## src/rtl/tpu_c_drain_if.sv

```systemverilog
// Result stream from the C-drain block to its sink: one array row per beat.
interface tpu_c_drain_if #(
    parameter int BITS_C = 16,
    parameter int ROWS   = 8,
    parameter int COLS   = 8
);
    localparam int ROW_W  = $clog2(ROWS);
    localparam int DATA_W = COLS * BITS_C;

    logic              out_valid;
    logic              out_ready;
    logic [DATA_W-1:0] out_data;
    logic [ROW_W-1:0]  out_row;
    logic              out_last;

    modport master (
        output out_valid,
        output out_data,
        output out_row,
        output out_last,
        input  out_ready
    );

    modport slave (
        input  out_valid,
        input  out_data,
        input  out_row,
        input  out_last,
        output out_ready
    );
endinterface

```

## src/rtl/tpu_c_drain.sv

```systemverilog
// Unloads the accumulated C values of a systolic MAC array. Each wr_en pulse
// shifts every column chain down one row; the bottom row is captured on that
// same edge and streamed out as one beat, bottom row (ROWS-1) first.
module tpu_c_drain #(
    parameter int BITS_C = 16,
    parameter int ROWS   = 8,
    parameter int COLS   = 8
) (
    input  logic                     clk,
    input  logic                     rst_n,
    input  logic                     start,
    output logic                     busy,
    output logic                     done,
    output logic                     wr_en,
    output logic [COLS*BITS_C-1:0]   c_fill,
    input  logic [COLS*BITS_C-1:0]   c_tail,
    tpu_c_drain_if.master            out_if
);
    localparam int ROW_W  = $clog2(ROWS);
    localparam int CNT_W  = $clog2(ROWS + 1);
    localparam int DATA_W = COLS * BITS_C;

    typedef enum logic [1:0] {
        S_IDLE  = 2'd0,
        S_DRAIN = 2'd1,
        S_FLUSH = 2'd2
    } state_t;

    state_t             state_r;
    state_t             state_s;
    logic [CNT_W-1:0]   count_r;
    logic [CNT_W-1:0]   count_s;
    logic               valid_r;
    logic               valid_s;
    logic               done_r;
    logic               done_s;
    logic               cap_s;
    logic               slot_free_s;
    logic [DATA_W-1:0]  data_r;
    logic [ROW_W-1:0]   row_r;
    logic               last_r;

    // Zeros enter at the top so the array is clear once the drain completes.
    assign c_fill = '0;

    // The output slot can take a new row when empty or being emptied this cycle.
    assign slot_free_s = !valid_r || out_if.out_ready;

    // Next-state, shift strobe and capture decisions.
    always_comb begin
        state_s = state_r;
        count_s = count_r;
        valid_s = valid_r;
        done_s  = 1'b0;
        cap_s   = 1'b0;
        wr_en   = 1'b0;
        case (state_r)
            S_IDLE: begin
                if (start) begin
                    state_s = S_DRAIN;
                    count_s = CNT_W'(ROWS);
                end else begin
                    state_s = S_IDLE;
                end
            end
            S_DRAIN: begin
                if (slot_free_s) begin
                    // Shift and capture on the same edge: next cycle sees the next row.
                    wr_en   = 1'b1;
                    cap_s   = 1'b1;
                    valid_s = 1'b1;
                    count_s = count_r - CNT_W'(1);
                    if (count_r == CNT_W'(1)) begin
                        state_s = S_FLUSH;
                    end else begin
                        state_s = S_DRAIN;
                    end
                end else begin
                    // Sink is stalling: hold the chain and the pending beat.
                    state_s = S_DRAIN;
                end
            end
            S_FLUSH: begin
                if (valid_r && out_if.out_ready) begin
                    valid_s = 1'b0;
                    done_s  = 1'b1;
                    state_s = S_IDLE;
                end else begin
                    state_s = S_FLUSH;
                end
            end
            default: begin
                state_s = S_IDLE;
                valid_s = 1'b0;
            end
        endcase
    end

    // Control state registers.
    always_ff @(posedge clk or negedge rst_n) begin
        if (!rst_n) begin
            state_r <= S_IDLE;
            count_r <= CNT_W'(ROWS);
            valid_r <= 1'b0;
            done_r  <= 1'b0;
        end else begin
            state_r <= state_s;
            count_r <= count_s;
            valid_r <= valid_s;
            done_r  <= done_s;
        end
    end

    // Beat payload: captured bit-exact from the bottom row on each shift.
    always_ff @(posedge clk or negedge rst_n) begin
        if (!rst_n) begin
            data_r <= '0;
            row_r  <= '0;
            last_r <= 1'b0;
        end else if (cap_s) begin
            data_r <= c_tail;
            row_r  <= ROW_W'(count_r - CNT_W'(1));
            last_r <= (count_r == CNT_W'(1));
        end
    end

    assign busy             = (state_r != S_IDLE);
    assign done             = done_r;
    assign out_if.out_valid = valid_r;
    assign out_if.out_data  = data_r;
    assign out_if.out_row   = row_r;
    assign out_if.out_last  = last_r;
endmodule
```

## src/flat_wrapper.sv

```systemverilog
// flat-port wrapper written by rule: the top's interface ports become plain ports
module tpu_c_drain_flat 
#(
    parameter int BITS_C = 16,
    parameter int ROWS   = 8,
    parameter int COLS   = 8
)
  (clk, rst_n, start, busy, done, wr_en, c_fill, c_tail, out_if_out_valid, out_if_out_data, out_if_out_row, out_if_out_last, out_if_out_ready);
  tpu_c_drain_if #(.BITS_C(BITS_C), .ROWS(ROWS), .COLS(COLS)) out_if_i ();
  input  logic clk;
  input  logic rst_n;
  input  logic start;
  output logic busy;
  output logic done;
  output logic wr_en;
  output logic [COLS*BITS_C-1:0] c_fill;
  input  logic [COLS*BITS_C-1:0] c_tail;
  output wire logic [$bits(out_if_i.out_valid)-1:0] out_if_out_valid;
  output wire logic [$bits(out_if_i.out_data)-1:0] out_if_out_data;
  output wire logic [$bits(out_if_i.out_row)-1:0] out_if_out_row;
  output wire logic [$bits(out_if_i.out_last)-1:0] out_if_out_last;
  input wire logic [$bits(out_if_i.out_ready)-1:0] out_if_out_ready;
  assign out_if_out_valid = out_if_i.out_valid;
  assign out_if_out_data = out_if_i.out_data;
  assign out_if_out_row = out_if_i.out_row;
  assign out_if_out_last = out_if_i.out_last;
  assign out_if_i.out_ready = out_if_out_ready;
  tpu_c_drain #(.BITS_C(BITS_C), .ROWS(ROWS), .COLS(COLS)) u_core (.clk(clk), .rst_n(rst_n), .start(start), .busy(busy), .done(done), .wr_en(wr_en), .c_fill(c_fill), .c_tail(c_tail), .out_if(out_if_i));
endmodule
```

## config.mk

```make
export PLATFORM = ihp-sg13g2
export DESIGN_NAME = tpu_c_drain_flat
export DESIGN_NICKNAME = d
export VERILOG_FILES = /design/src/rtl/tpu_c_drain_if.sv /design/src/rtl/tpu_c_drain.sv /design/src/flat_wrapper.sv
export SDC_FILE = /design/constraint.sdc
export NUM_CORES = 1
export LEC_CHECK = 0
export ABC_AREA = 1
export BUFFER_PORTS_ARGS = -buffer_cell sg13g2_buf_2
export CORE_MARGIN = 35
export CORE_UTILIZATION = 45
export DETAILED_ROUTE_END_ITERATION = 10
export GPL_TIMING_DRIVEN = 0
export HOLD_SLACK_MARGIN = 0.1
export PLACE_DENSITY = 0.82
export SYNTH_ARGS = -nofsm -noshare
export SYNTH_HDL_FRONTEND = slang
export SYNTH_SLANG_ARGS = --single-unit
```

## constraint.sdc

```tcl
create_clock -name clk -period 2.1 [get_ports clk]
set_input_delay 0.42 -clock clk [delete_from_list [all_inputs] [get_ports clk]]
set_output_delay 0.42 -clock clk [all_outputs]
set_load 0.05 [all_outputs]
```

==> results of run 1 <==
## where the power goes
group          switching [mW]  internal [mW]  total [mW]
clock network           0.951           2.27        3.22
logic                    3.24           1.77        5.01
registers               0.392           5.19        5.58
## metrics by stage
| step | hold WS [ns] | utilization [%] |
|---|---|---|
| 2_1_floorplan | 0.2868 | - |
| 3_3_place_gp | 0.2887 | 60.90 |
| 3_5_place_dp | 0.2923 | 62.09 |
| 4_1_cts | 0.2153 | 68.73 |
| 5_1_grt | 0.2168 | 68.73 |
| 6_report | 0.2340 | 68.73 |
## cells in the mapped netlist
| cell type | count |
|---|---|
| dfrbpq_1 | 140 |
| buf_1 | 128 |
| mux2_1 | 128 |
| nand2_1 | 14 |
| inv_1 | 11 |
| buf_16 | 10 |
| o21ai_1 | 10 |
| nand3_1 | 5 |
| nor2_1 | 4 |
| buf_4 | 3 |
| buf_8 | 2 |
| inv_4 | 2 |
| a21oi_1 | 1 |
| nand2_2 | 1 |
| nor2_2 | 1 |
| nor3_1 | 1 |
| tielo | 1 |
| xnor2_1 | 1 |
## worst max-delay path by stage
stage / to / cells after the start
floorplan: wr_en / 6
global placement: u_core.out_if.out_data[41] / 1
detailed placement: u_core.out_if.out_data[76] / 10
CTS: wr_en / 7
global route: wr_en / 7
finish: wr_en / 7
## state kept, by name, indices dropped and copies added, names as in the netlist
name	cells
u_core.count_r	4
u_core.done	1
u_core.out_if.out_data	128
u_core.out_if.out_last	1
u_core.out_if.out_row	3
u_core.out_if.out_valid	1
u_core.state_r	2
## critical path, stage by stage (launching register included)
cell,delay (ns)
dfrbpq_1,0.21
nand2_1,0.12
nand2_2,0.07
buf_8,0.09
buf_16,0.08
buf_2,0.29
inv_4,0.06
buf_2,0.16
## routing by layer
metal / track usage (%) / routed length (um)
Metal4: 0 / 219
Metal5: 0 / 0
Metal2: 22.52 / 20060
Metal3: 13.58 / 14780
## kinds of logic (layout without fill, tap and decap cells)
group | after synthesis | after routing | synth area share, %
buf+inv | 156 | 523 | 14.05
compound gates | 11 | 11 | 0.9019
other cells | 1 | 128 | 0.06560
flops | 140 | 140 | 61.99
mux | 128 | 128 | 20.99
simple gates | 26 | 26 | 1.869
xor+xnor | 1 | 1 | 0.1312
## area by class of cell
cell class                 instances  area (sq um)  area share (%)
buffer                           143          1473           9.059
tie                              128         929.0           5.712
multi-input combinational        166          2644           16.26
timing repair buffer             306          2707           16.65
inverter                          13         81.65          0.5021
clock buffer                      49          1504           9.249
sequential                       140          6858           42.17
clock inverter                    12         65.32          0.4017
==> reports/qor.yml, run 1 <==
status:
  run_status: "finished with violations"
  violations: "fanout limit"
floorplanning:
  coreArea_sq_um: 23660
  fp-row-count: 40
  num_io_pins: 396
  initial_core_util_pct: 46.76
  die_y_um: 226.8
  design.die.area_sq_um: 51440
  die_x_um: 226.8
  taps: 0
route:
  drt.antenna.violating_nets: 0
  postRouteWirelength_um: 35060
  wire_per_inst_um: 36.63
  viasPerCell: 4.782
  dr_total_vias: 4576
  drt_first_pass_iters: 4
  first_iter_violations: 224
  drc: 0
yosys:
  syn-instance-count: 463
  syn_area_per_cell_sq_um: 23.90
  synth_warnings: 1
  synth_area_leaders: "dfrbpq_1 62%, mux2_1 21%, buf_1 8.4%"
  yosysSeqAreaShare_pct: 61.99
  synth-seq-cells: 140
  post-synth-top-area-fraction_pct: 61.99
  synth.cell_area_sq_um: 11060
  ys_types: 18
  synth_area_leader_cell: "dfrbpq_1"
global_routing:
  grt_max_degree: 17
  grt_pass1_wl_um: 47190
  grt_overflow: 0
  track_usage_pct: 8.802
  grt_pass1_vias: 4980
  antenna_found_initial: 0
sta:
  max_slew_margin_pct: 86.37
  max_freq_mhz: 533.6
  rsz0062_at_grt: "false"
  fin_ws_ns: 0.2260
  worst_pin_slew_ns: 0.3418
  fin_skew_ns: 0.004550
  setup-violations-final: 0
  finalSetupTns_ns: 0
  drv_slew: 0
  post-route-min-period_ns: 1.874
  hold_viol: 0
  period_share_pct: 89.24
  drv_fanout: 1
cells_and_area:
  stdcell_area_sq_um: 16260
  final_cell_mix: "268 x buf_2, 166 x buf_1, 140 x dfrbpq_1"
  final_cells: 957
  fill_cells: 1035
  fin_nets: 1079
  mostFrequentLayoutCell: "buf_2"
  area_growth_pct: 46.98
  antenna_cells: 0
  drive_above_1_share_pct: 35.11
clock_network:
  cts.sinks: 140
  htreeDepth: 5
  clock_latency_ns: 0.36
  cts_max_path_buffers: 3
  cts_buffers: 49
  clockRootBuffer: "buf_8"
  cts_hold_buf: 0
  tritoncts: "built"
  clk_pin_slew_ns: 0.02
  cts_resized: 1
  post-cts-setup-buffers: 0
critical_path:
  crit_start: "u_core.out_if.out_valid"
  crit_path_start_kind: "flop"
  arrival_ns: 1.45
  worstPathRequired_ns: 1.68
  r2r_slack_ns: 0.50
  cp-end-kind: "output pin"
  r2r_end: "u_core.out_if.out_data[31]"
  cp_max_fo: 8
  rr_startpoint: "u_core.out_if.out_valid"
  ff2ff_path_depth: 8
  critPathKind: "flop to output pin"
power_and_ir_drop:
  vdd_drop_max_uv: 8978
  p_leak_nw: 617.3
  power_mw: 13.82
  powerDensity_nw_per_um2: 849.5
min_path:
  hp-class: "input port to flop"
  hold_path_depth: 3
  worst_hold_startpoint: "out_if_out_ready"
  holdPathEnd: "u_core.done"
job:
  drv_cap: 0
placement:
  place_congestion: 0.5968
  post-place-ws_ns: -0.1186
  portBuffers: 267
  dpl_cell_area_sq_um: 14690
  hpwl_um: 29980
  dp.cells: 896
(Power assumes the default switching activity.)
==> inputs of run 2 (changes only) <==
--- a/config.mk
+++ b/config.mk
@@ -5,14 +5,12 @@
 export SDC_FILE = /design/constraint.sdc
 export NUM_CORES = 1
 export LEC_CHECK = 0
-export ABC_AREA = 1
 export BUFFER_PORTS_ARGS = -buffer_cell sg13g2_buf_2
 export CORE_MARGIN = 35
 export CORE_UTILIZATION = 45
 export DETAILED_ROUTE_END_ITERATION = 10
 export GPL_TIMING_DRIVEN = 0
-export HOLD_SLACK_MARGIN = 0.1
-export PLACE_DENSITY = 0.82
+export PLACE_DENSITY = 0.81
 export SYNTH_ARGS = -nofsm -noshare
 export SYNTH_HDL_FRONTEND = slang
 export SYNTH_SLANG_ARGS = --single-unit
==> reports/qor.yml, run 2 <==
status:
  run_status: "finished with violations"
  violations: "fanout limit"
cells_and_area:
  fin_nets: 1080  # +0.093%
  fin_util_pct: 67.66  # -1.1 points
  final_cell_mix: "266 x buf_2, 166 x buf_1, 139 x dfrbpq_1"
  mostFrequentLayoutCell: "buf_2"
  largest_reg_flops: 128  # unchanged
  area_growth_pct: 47.35
  antenna_cells: 0  # unchanged
  drive_above_1_share_pct: 35.80  # +0.69 points
placement:
  post-place-ws_ns: -0.5823  # -0.4637 ns
  hpwl_um: 30070  # +0.32%
  place_congestion: 0.6137  # +2.8%
  portBuffers: 267  # unchanged
clock_network:
  cts_buffers: 49  # unchanged
  cts_hold_buf: 0  # unchanged
  tritoncts: "built"
  clk_pin_slew_ns: 0.03  # about the same
  clockRootBuffer: "buf_8"
  cts.sinks: 140  # unchanged
  clock_latency_ns: 0.37  # about the same
  htreeDepth: 5  # unchanged
  cts_max_path_buffers: 3  # unchanged
route:
  drt.antenna.violating_nets: 0  # unchanged
  viasPerCell: 4.706  # -1.6%
  postRouteWirelength_um: 35120  # +0.19%
  first_iter_violations: 170  # -24%
  dr_total_vias: 4508  # -1.5%
  drt_first_pass_iters: 4  # unchanged
  drc: 0  # unchanged
  wire_per_inst_um: 36.66  # about the same
sta:
  setup-violations-final: 0  # unchanged
  max_slew_margin_pct: 88.31  # +1.9 points
  drv_fanout: 1  # unchanged
  post-route-min-period_ns: 1.953  # +0.07890 ns
  timing.hold.ws_ns: 0.2397  # +0.005707 ns
  rsz0062_at_grt: "false"
  hold_viol: 0  # unchanged
  worst_pin_slew_ns: 0.2931  # -0.04865 ns
  drv_slew: 0  # unchanged
  max_freq_mhz: 512.1  # -4.0%
  fin_ws_ns: 0.1471  # -0.07890 ns
  fin_skew_ns: 0.007553  # +0.003004 ns
  period_share_pct: 93.00  # +3.8 points
yosys:
  synth_most_common_cell: "dfrbpq_1"
  ys.flop_type: "dfrbpq_1"
  post-synth-top-area-fraction_pct: 61.21  # -0.77 points
  synthXorXnorAreaFrac_pct: 0.2591  # +0.13 points
  synth_mux_area_share_pct: 20.89  # -0.10 points
  ys_types: 27  # +9
  syn_area_per_cell_sq_um: 24.25  # +1.5%
  synth_compound_gate_area_share_pct: 1.279  # +0.38 points
  synth.cell_area_sq_um: 11200  # +1.3%
  synth_comb_area_leader: "multiplexers"
  ys_top_cells_by_count: "140 x dfrbpq_1, 129 x buf_1, 129 x mux2_1, 10 x buf_16, 8 x nand2_1"
  synth-seq-cells: 140  # unchanged
  synth_area_leaders: "dfrbpq_1 61%, mux2_1 21%, buf_1 8.4%"
  syn-instance-count: 462  # -0.22%
  synth_warnings: 1  # unchanged
  yosysSeqAreaShare_pct: 61.21  # -0.77 points
  synth_simple_gate_area_share_pct: 2.121  # +0.25 points
  synth_area_leader_cell: "dfrbpq_1"
power_and_ir_drop:
  p_leak_nw: 649.1  # +5.2%
  powerDensity_nw_per_um2: 440.0  # -48%
  vdd_drop_max_uv: 5073  # -43%
critical_path:
  arrival_ns: 1.53  # +0.08 ns
  r2r_slack_ns: 0.51  # about the same
  cp_max_fo: 8  # unchanged
  ff2ff_path_depth: 12  # +4
  critPathKind: "flop to output pin"
  cp-end-kind: "output pin"
  crit_path_start_kind: "flop"
  worstPathRequired_ns: 1.68  # about the same
  rr_startpoint: "u_core.state_r[0]"
  r2r_end: "u_core.out_if.out_data[61]"
floorplanning:
  fp-row-count: 41  # +2.5%
  taps: 0  # unchanged
  die_x_um: 227.8  # +0.44%
  die_y_um: 227.8  # +0.44%
  coreArea_sq_um: 24400  # +3.1%
  initial_core_util_pct: 45.92  # -0.85 points
  design.die.area_sq_um: 51890  # +0.88%
  num_io_pins: 396  # unchanged
min_path:
  holdPathEnd: "u_core.done"
  worst_hold_startpoint: "out_if_out_ready"
  hold_path_depth: 3  # unchanged
  hp-class: "input port to flop"
global_routing:
  grt_pass1_wl_um: 46680  # -1.1%
  grt_max_degree: 17  # unchanged
  grt_overflow: 0  # unchanged
  grt_pass1_vias: 4962  # -0.36%
  antenna_found_initial: 0  # unchanged
  track_usage_pct: 8.641  # -0.16 points
job:
  drv_cap: 0  # unchanged
==> run 2: cell types whose count changed after synthesis, sizes merged, moves of 3 or more <==
| cell | before | now |
|---|---|---|
| or2 | 0 | 3 |
| a21o | 0 | 4 |
| inv | 13 | 5 |
| nor2b | 0 | 3 |
| nand3 | 5 | 1 |
| nand2b | 0 | 3 |
| o21ai | 10 | 7 |
| nand2 | 15 | 8 |
==> run 2: how the worst max path moves through the flow <==
| stage | start | end | cells after the start |
|---|---|---|---|
| 2_1_floorplan | u_core.out_if.out_valid | wr_en | 6 |
| 3_3_place_gp | rst_n | u_core.out_if.out_data[91] | 1 |
| 3_5_place_dp | u_core.state_r[0] | wr_en | 12 |
| 4_1_cts | u_core.state_r[0] | wr_en | 12 |
| 5_1_grt | u_core.state_r[0] | wr_en | 12 |
| 6_report | u_core.state_r[0] | wr_en | 12 |
==> run 2: final cells by class <==
cell class	instances	area, sq um
tie	128	929.0
timing repair buffer	308	2812
sequential	140	6860
fill	1074	7891
inverter	5	56.25
clock buffer	49	1504
multi-input combinational	171	2751
clock inverter	12	65.32
buffer	145	1531
==> run 2: where the power goes <==
group | internal (mW) | switching [mW] | total, mW
clock | 2.27 | 0.961 | 3.23
sequential | 3.61 | 0 | 3.61
combinational | 0.105 | 0.320 | 0.426
==> run 2: timing repair <==
item,CTS,global route
setup endpoints to repair,80,1
setup buffers,1,0
resized for setup,13,2
gates cloned,0,0
pin swaps,0,0
==> run 2: through the flow <==
stage	power, mW	setup TNS, ns	instance area, sq um	std cells
6_report	7.264	0	16510	958
4_1_cts	7.266	0	16490	958
5_1_grt	7.453	0	16510	958
2_1_floorplan	3.905	0	12130	589
3_5_place_dp	4.029	-21.06	14840	896
3_3_place_gp	4.022	-29.19	14550	856
==> run 2: logic make-up (layout without fill, tap and decap cells) <==
| logic type | Yosys count | after routing |
|---|---|---|
| compound gates | 14 | 14 |
| mux | 129 | 129 |
| xor+xnor | 2 | 2 |
| flops | 140 | 140 |
| simple gates | 26 | 26 |
| other cells | 1 | 128 |
| buf+inv | 150 | 519 |
==> run 2: layer usage <==
metal / routed length (um) / GRT usage, % / vias to the layer above / part of all wire [%]
Metal5: 0 / 0 / - / 0
Metal4: 140 / 0 / 0 / 0.40
Metal3: 14630 / 13.11 / 34 / 42
Metal2: 20360 / 22.43 / 2073 / 58
Metal1: - / - / 2401 / -
==> run 2: worst max-delay path, stage by stage, from the launching register on <==
cell,delay (ns)
dfrbpq_2,0.20
buf_16,0.07
buf_4,0.10
nor2b_2,0.12
nand2b_2,0.06
buf_8,0.08
buf_8,0.09
inv_16,0.04
buf_16,0.07
buf_16,0.09
buf_16,0.08
buf_8,0.08
buf_8,0.09
==> inputs of run 3 (changes only) <==
--- a/config.mk
+++ b/config.mk
@@ -11,6 +11,8 @@
 export DETAILED_ROUTE_END_ITERATION = 10
 export GPL_TIMING_DRIVEN = 0
 export PLACE_DENSITY = 0.81
+export REMOVE_ABC_BUFFERS = 1
+export SETUP_SLACK_MARGIN = 0.5
 export SYNTH_ARGS = -nofsm -noshare
 export SYNTH_HDL_FRONTEND = slang
 export SYNTH_SLANG_ARGS = --single-unit
==> reports/qor.yml, run 3 (synthesized netlist as in run 2, its figures left out) <==
status:
  run_status: "finished with violations"
  violations: "fanout limit"
floorplanning:
  coreArea_sq_um: 24400  # unchanged
  fp-row-count: 41  # unchanged
  die_y_um: 227.8  # unchanged
  taps: 0  # unchanged
  die_x_um: 227.8  # unchanged
  initial_core_util_pct: 45.92  # unchanged
  num_io_pins: 396  # unchanged
  design.die.area_sq_um: 51890  # unchanged
sta:
  hold_viol: 0  # unchanged
  drv_slew: 0  # unchanged
  drv_fanout: 1  # unchanged
  timing.hold.ws_ns: 0.2293  # -0.01046 ns
  period_share_pct: 75.49  # -18 points
  fin_skew_ns: 0.01670  # +0.009147 ns
  post-route-min-period_ns: 1.585  # -0.3677 ns
  fin_ws_ns: 0.5147  # +0.3677 ns
  worst_pin_slew_ns: 0.2667  # -0.02641 ns
  max_freq_mhz: 630.8  # +23%
  setup-violations-final: 0  # unchanged
  max_slew_margin_pct: 89.36  # +1.1 points
  rsz0062_at_grt: "true"
  finalSetupTns_ns: 0  # unchanged
placement:
  dp.cells: 760  # -15%
  dpl_cell_area_sq_um: 13370  # -9.9%
  post-place-ws_ns: 0.05850  # +0.6408 ns
  place_congestion: 0.6468  # +5.4%
  portBuffers: 267  # unchanged
  hpwl_um: 29290  # -2.6%
power_and_ir_drop:
  p_leak_nw: 715.6  # +10%
  powerDensity_nw_per_um2: 474.5  # +7.8%
  vdd_drop_max_uv: 9233  # +82%
  power_mw: 7.208  # -0.76%
critical_path:
  critPathMostFrequentCell: "buf_16"
  cp-end-kind: "output pin"
  worstPathRequired_ns: 1.68  # about the same
  cpPeakStageDelay_ns: 0.18  # -0.02 ns
  crit_path_start_kind: "flop"
  ff2ff_path_depth: 9  # -3
  arrival_ns: 1.17  # -0.36 ns
  critPathKind: "flop to output pin"
  r2r_slack_ns: 0.64  # +0.13 ns
  cp_max_fo: 4  # -4
  slowest_stage: "dfrbpq_2"
  path_cells: "nor2b_2 -> nand2b_2 -> buf_8 -> inv_16 -> buf_16 -> buf_16 -> buf_16 -> buf_16"
clock_network:
  tritoncts: "built"
  cts.sinks: 140  # unchanged
  clockRootBuffer: "buf_8"
  cts_buffers: 49  # unchanged
  cts_max_path_buffers: 3  # unchanged
  cts_hold_buf: 0  # unchanged
  clk_pin_slew_ns: 0.03  # about the same
  htreeDepth: 5  # unchanged
  clock_latency_ns: 0.38  # about the same
route:
  metal4_length_um: 342  # +140%
  dr_total_vias: 4149  # -8.0%
  first_iter_violations: 116  # -32%
  drc: 0  # unchanged
  drt.antenna.violating_nets: 0  # unchanged
  drt_first_pass_iters: 4  # unchanged
  wire_per_inst_um: 41.65  # +14%
  wl_metal3_um: 17380  # +19%
  top_layer: "Metal4"
  viasPerCell: 4.987  # +6.0%
  drt-metal2-wl_um: 16930  # -17%
  postRouteWirelength_um: 34650  # -1.3%
min_path:
  hold_path_depth: 2  # -1
  hp-class: "input port to flop"
cells_and_area:
  fin_nets: 954  # -12%
  stdcell_area_sq_um: 15190  # -8.0%
  final_cell_mix: "267 x buf_2, 139 x dfrbpq_1, 129 x mux2_1"
  antenna_cells: 0  # unchanged
  mostFrequentLayoutCell: "buf_2"
  final_cells: 832  # -13%
  fin_util_pct: 62.26  # -5.4 points
  drive_above_1_share_pct: 39.42  # +3.6 points
  largest_reg_flops: 128  # unchanged
  area_growth_pct: 35.60
global_routing:
  grt_overflow: 0  # unchanged
  antenna_found_initial: 0  # unchanged
  grt_pass1_wl_um: 45530  # -2.5%
  grt_max_degree: 17  # unchanged
  grt_pass1_vias: 4738  # -4.5%
  track_usage_pct: 8.479  # -0.16 points
job:
  drv_cap: 0  # unchanged
## run 3: cell types whose count changed in the layout (fill, tap and decap cells not counted)
cell    before  now
buf_1      166   55
buf_16      27   20
buf_2      266  267
buf_4        1    0
buf_8       42   34
## run 3: timing repair
item,CTS,global route
gates resized for setup,15,1
hold endpoints to repair,0,0
setup buffers,6,5
endpoints found under the setup margin,37,2
## run 3: worst paths after layout
kind                                               from                    endpoint
worst max-delay path            u_core.out_if.out_valid                       wr_en
worst min-delay path                         c_tail[39]  u_core.out_if.out_data[39]
max in group asynchronous                         rst_n  u_core.out_if.out_data[13]
min in group asynchronous                         rst_n  u_core.out_if.out_data[85]
worst max register to register        u_core.state_r[0]  u_core.out_if.out_data[64]
worst min register to register        u_core.state_r[0]           u_core.state_r[0]
## run 3: cell type report
cell class / instances / area (sq um)
fillers: 1119 / 9208
inverters: 5 / 56.25
flip-flops and latches: 140 / 6860
repair buffers: 327 / 3026
tie cells: 128 / 929.0
clock buffers: 49 / 1504
multi-input cells: 171 / 2751
clock inverters: 12 / 65.32
## run 3: worst max-delay path: cells and delay by family (launching register included)
| kind | cells | cell delay [ns] |
|---|---|---|
| buf+inv | 6 | 0.39 |
| simple gates | 2 | 0.21 |
| flops | 1 | 0.18 |
## run 3: per-layer routing
metal | track usage [%] | up-vias
Metal1 | - | 2156
Metal2 | 18.56 | 1953
Metal3 | 15.52 | 40
Metal4 | 0.09167 | 0
Metal5 | 0 | -
## run 3: power breakdown
part	internal, mW	switching (mW)
clock	2.27	0.949
combinational	0.0679	0.312
sequential	3.61	0
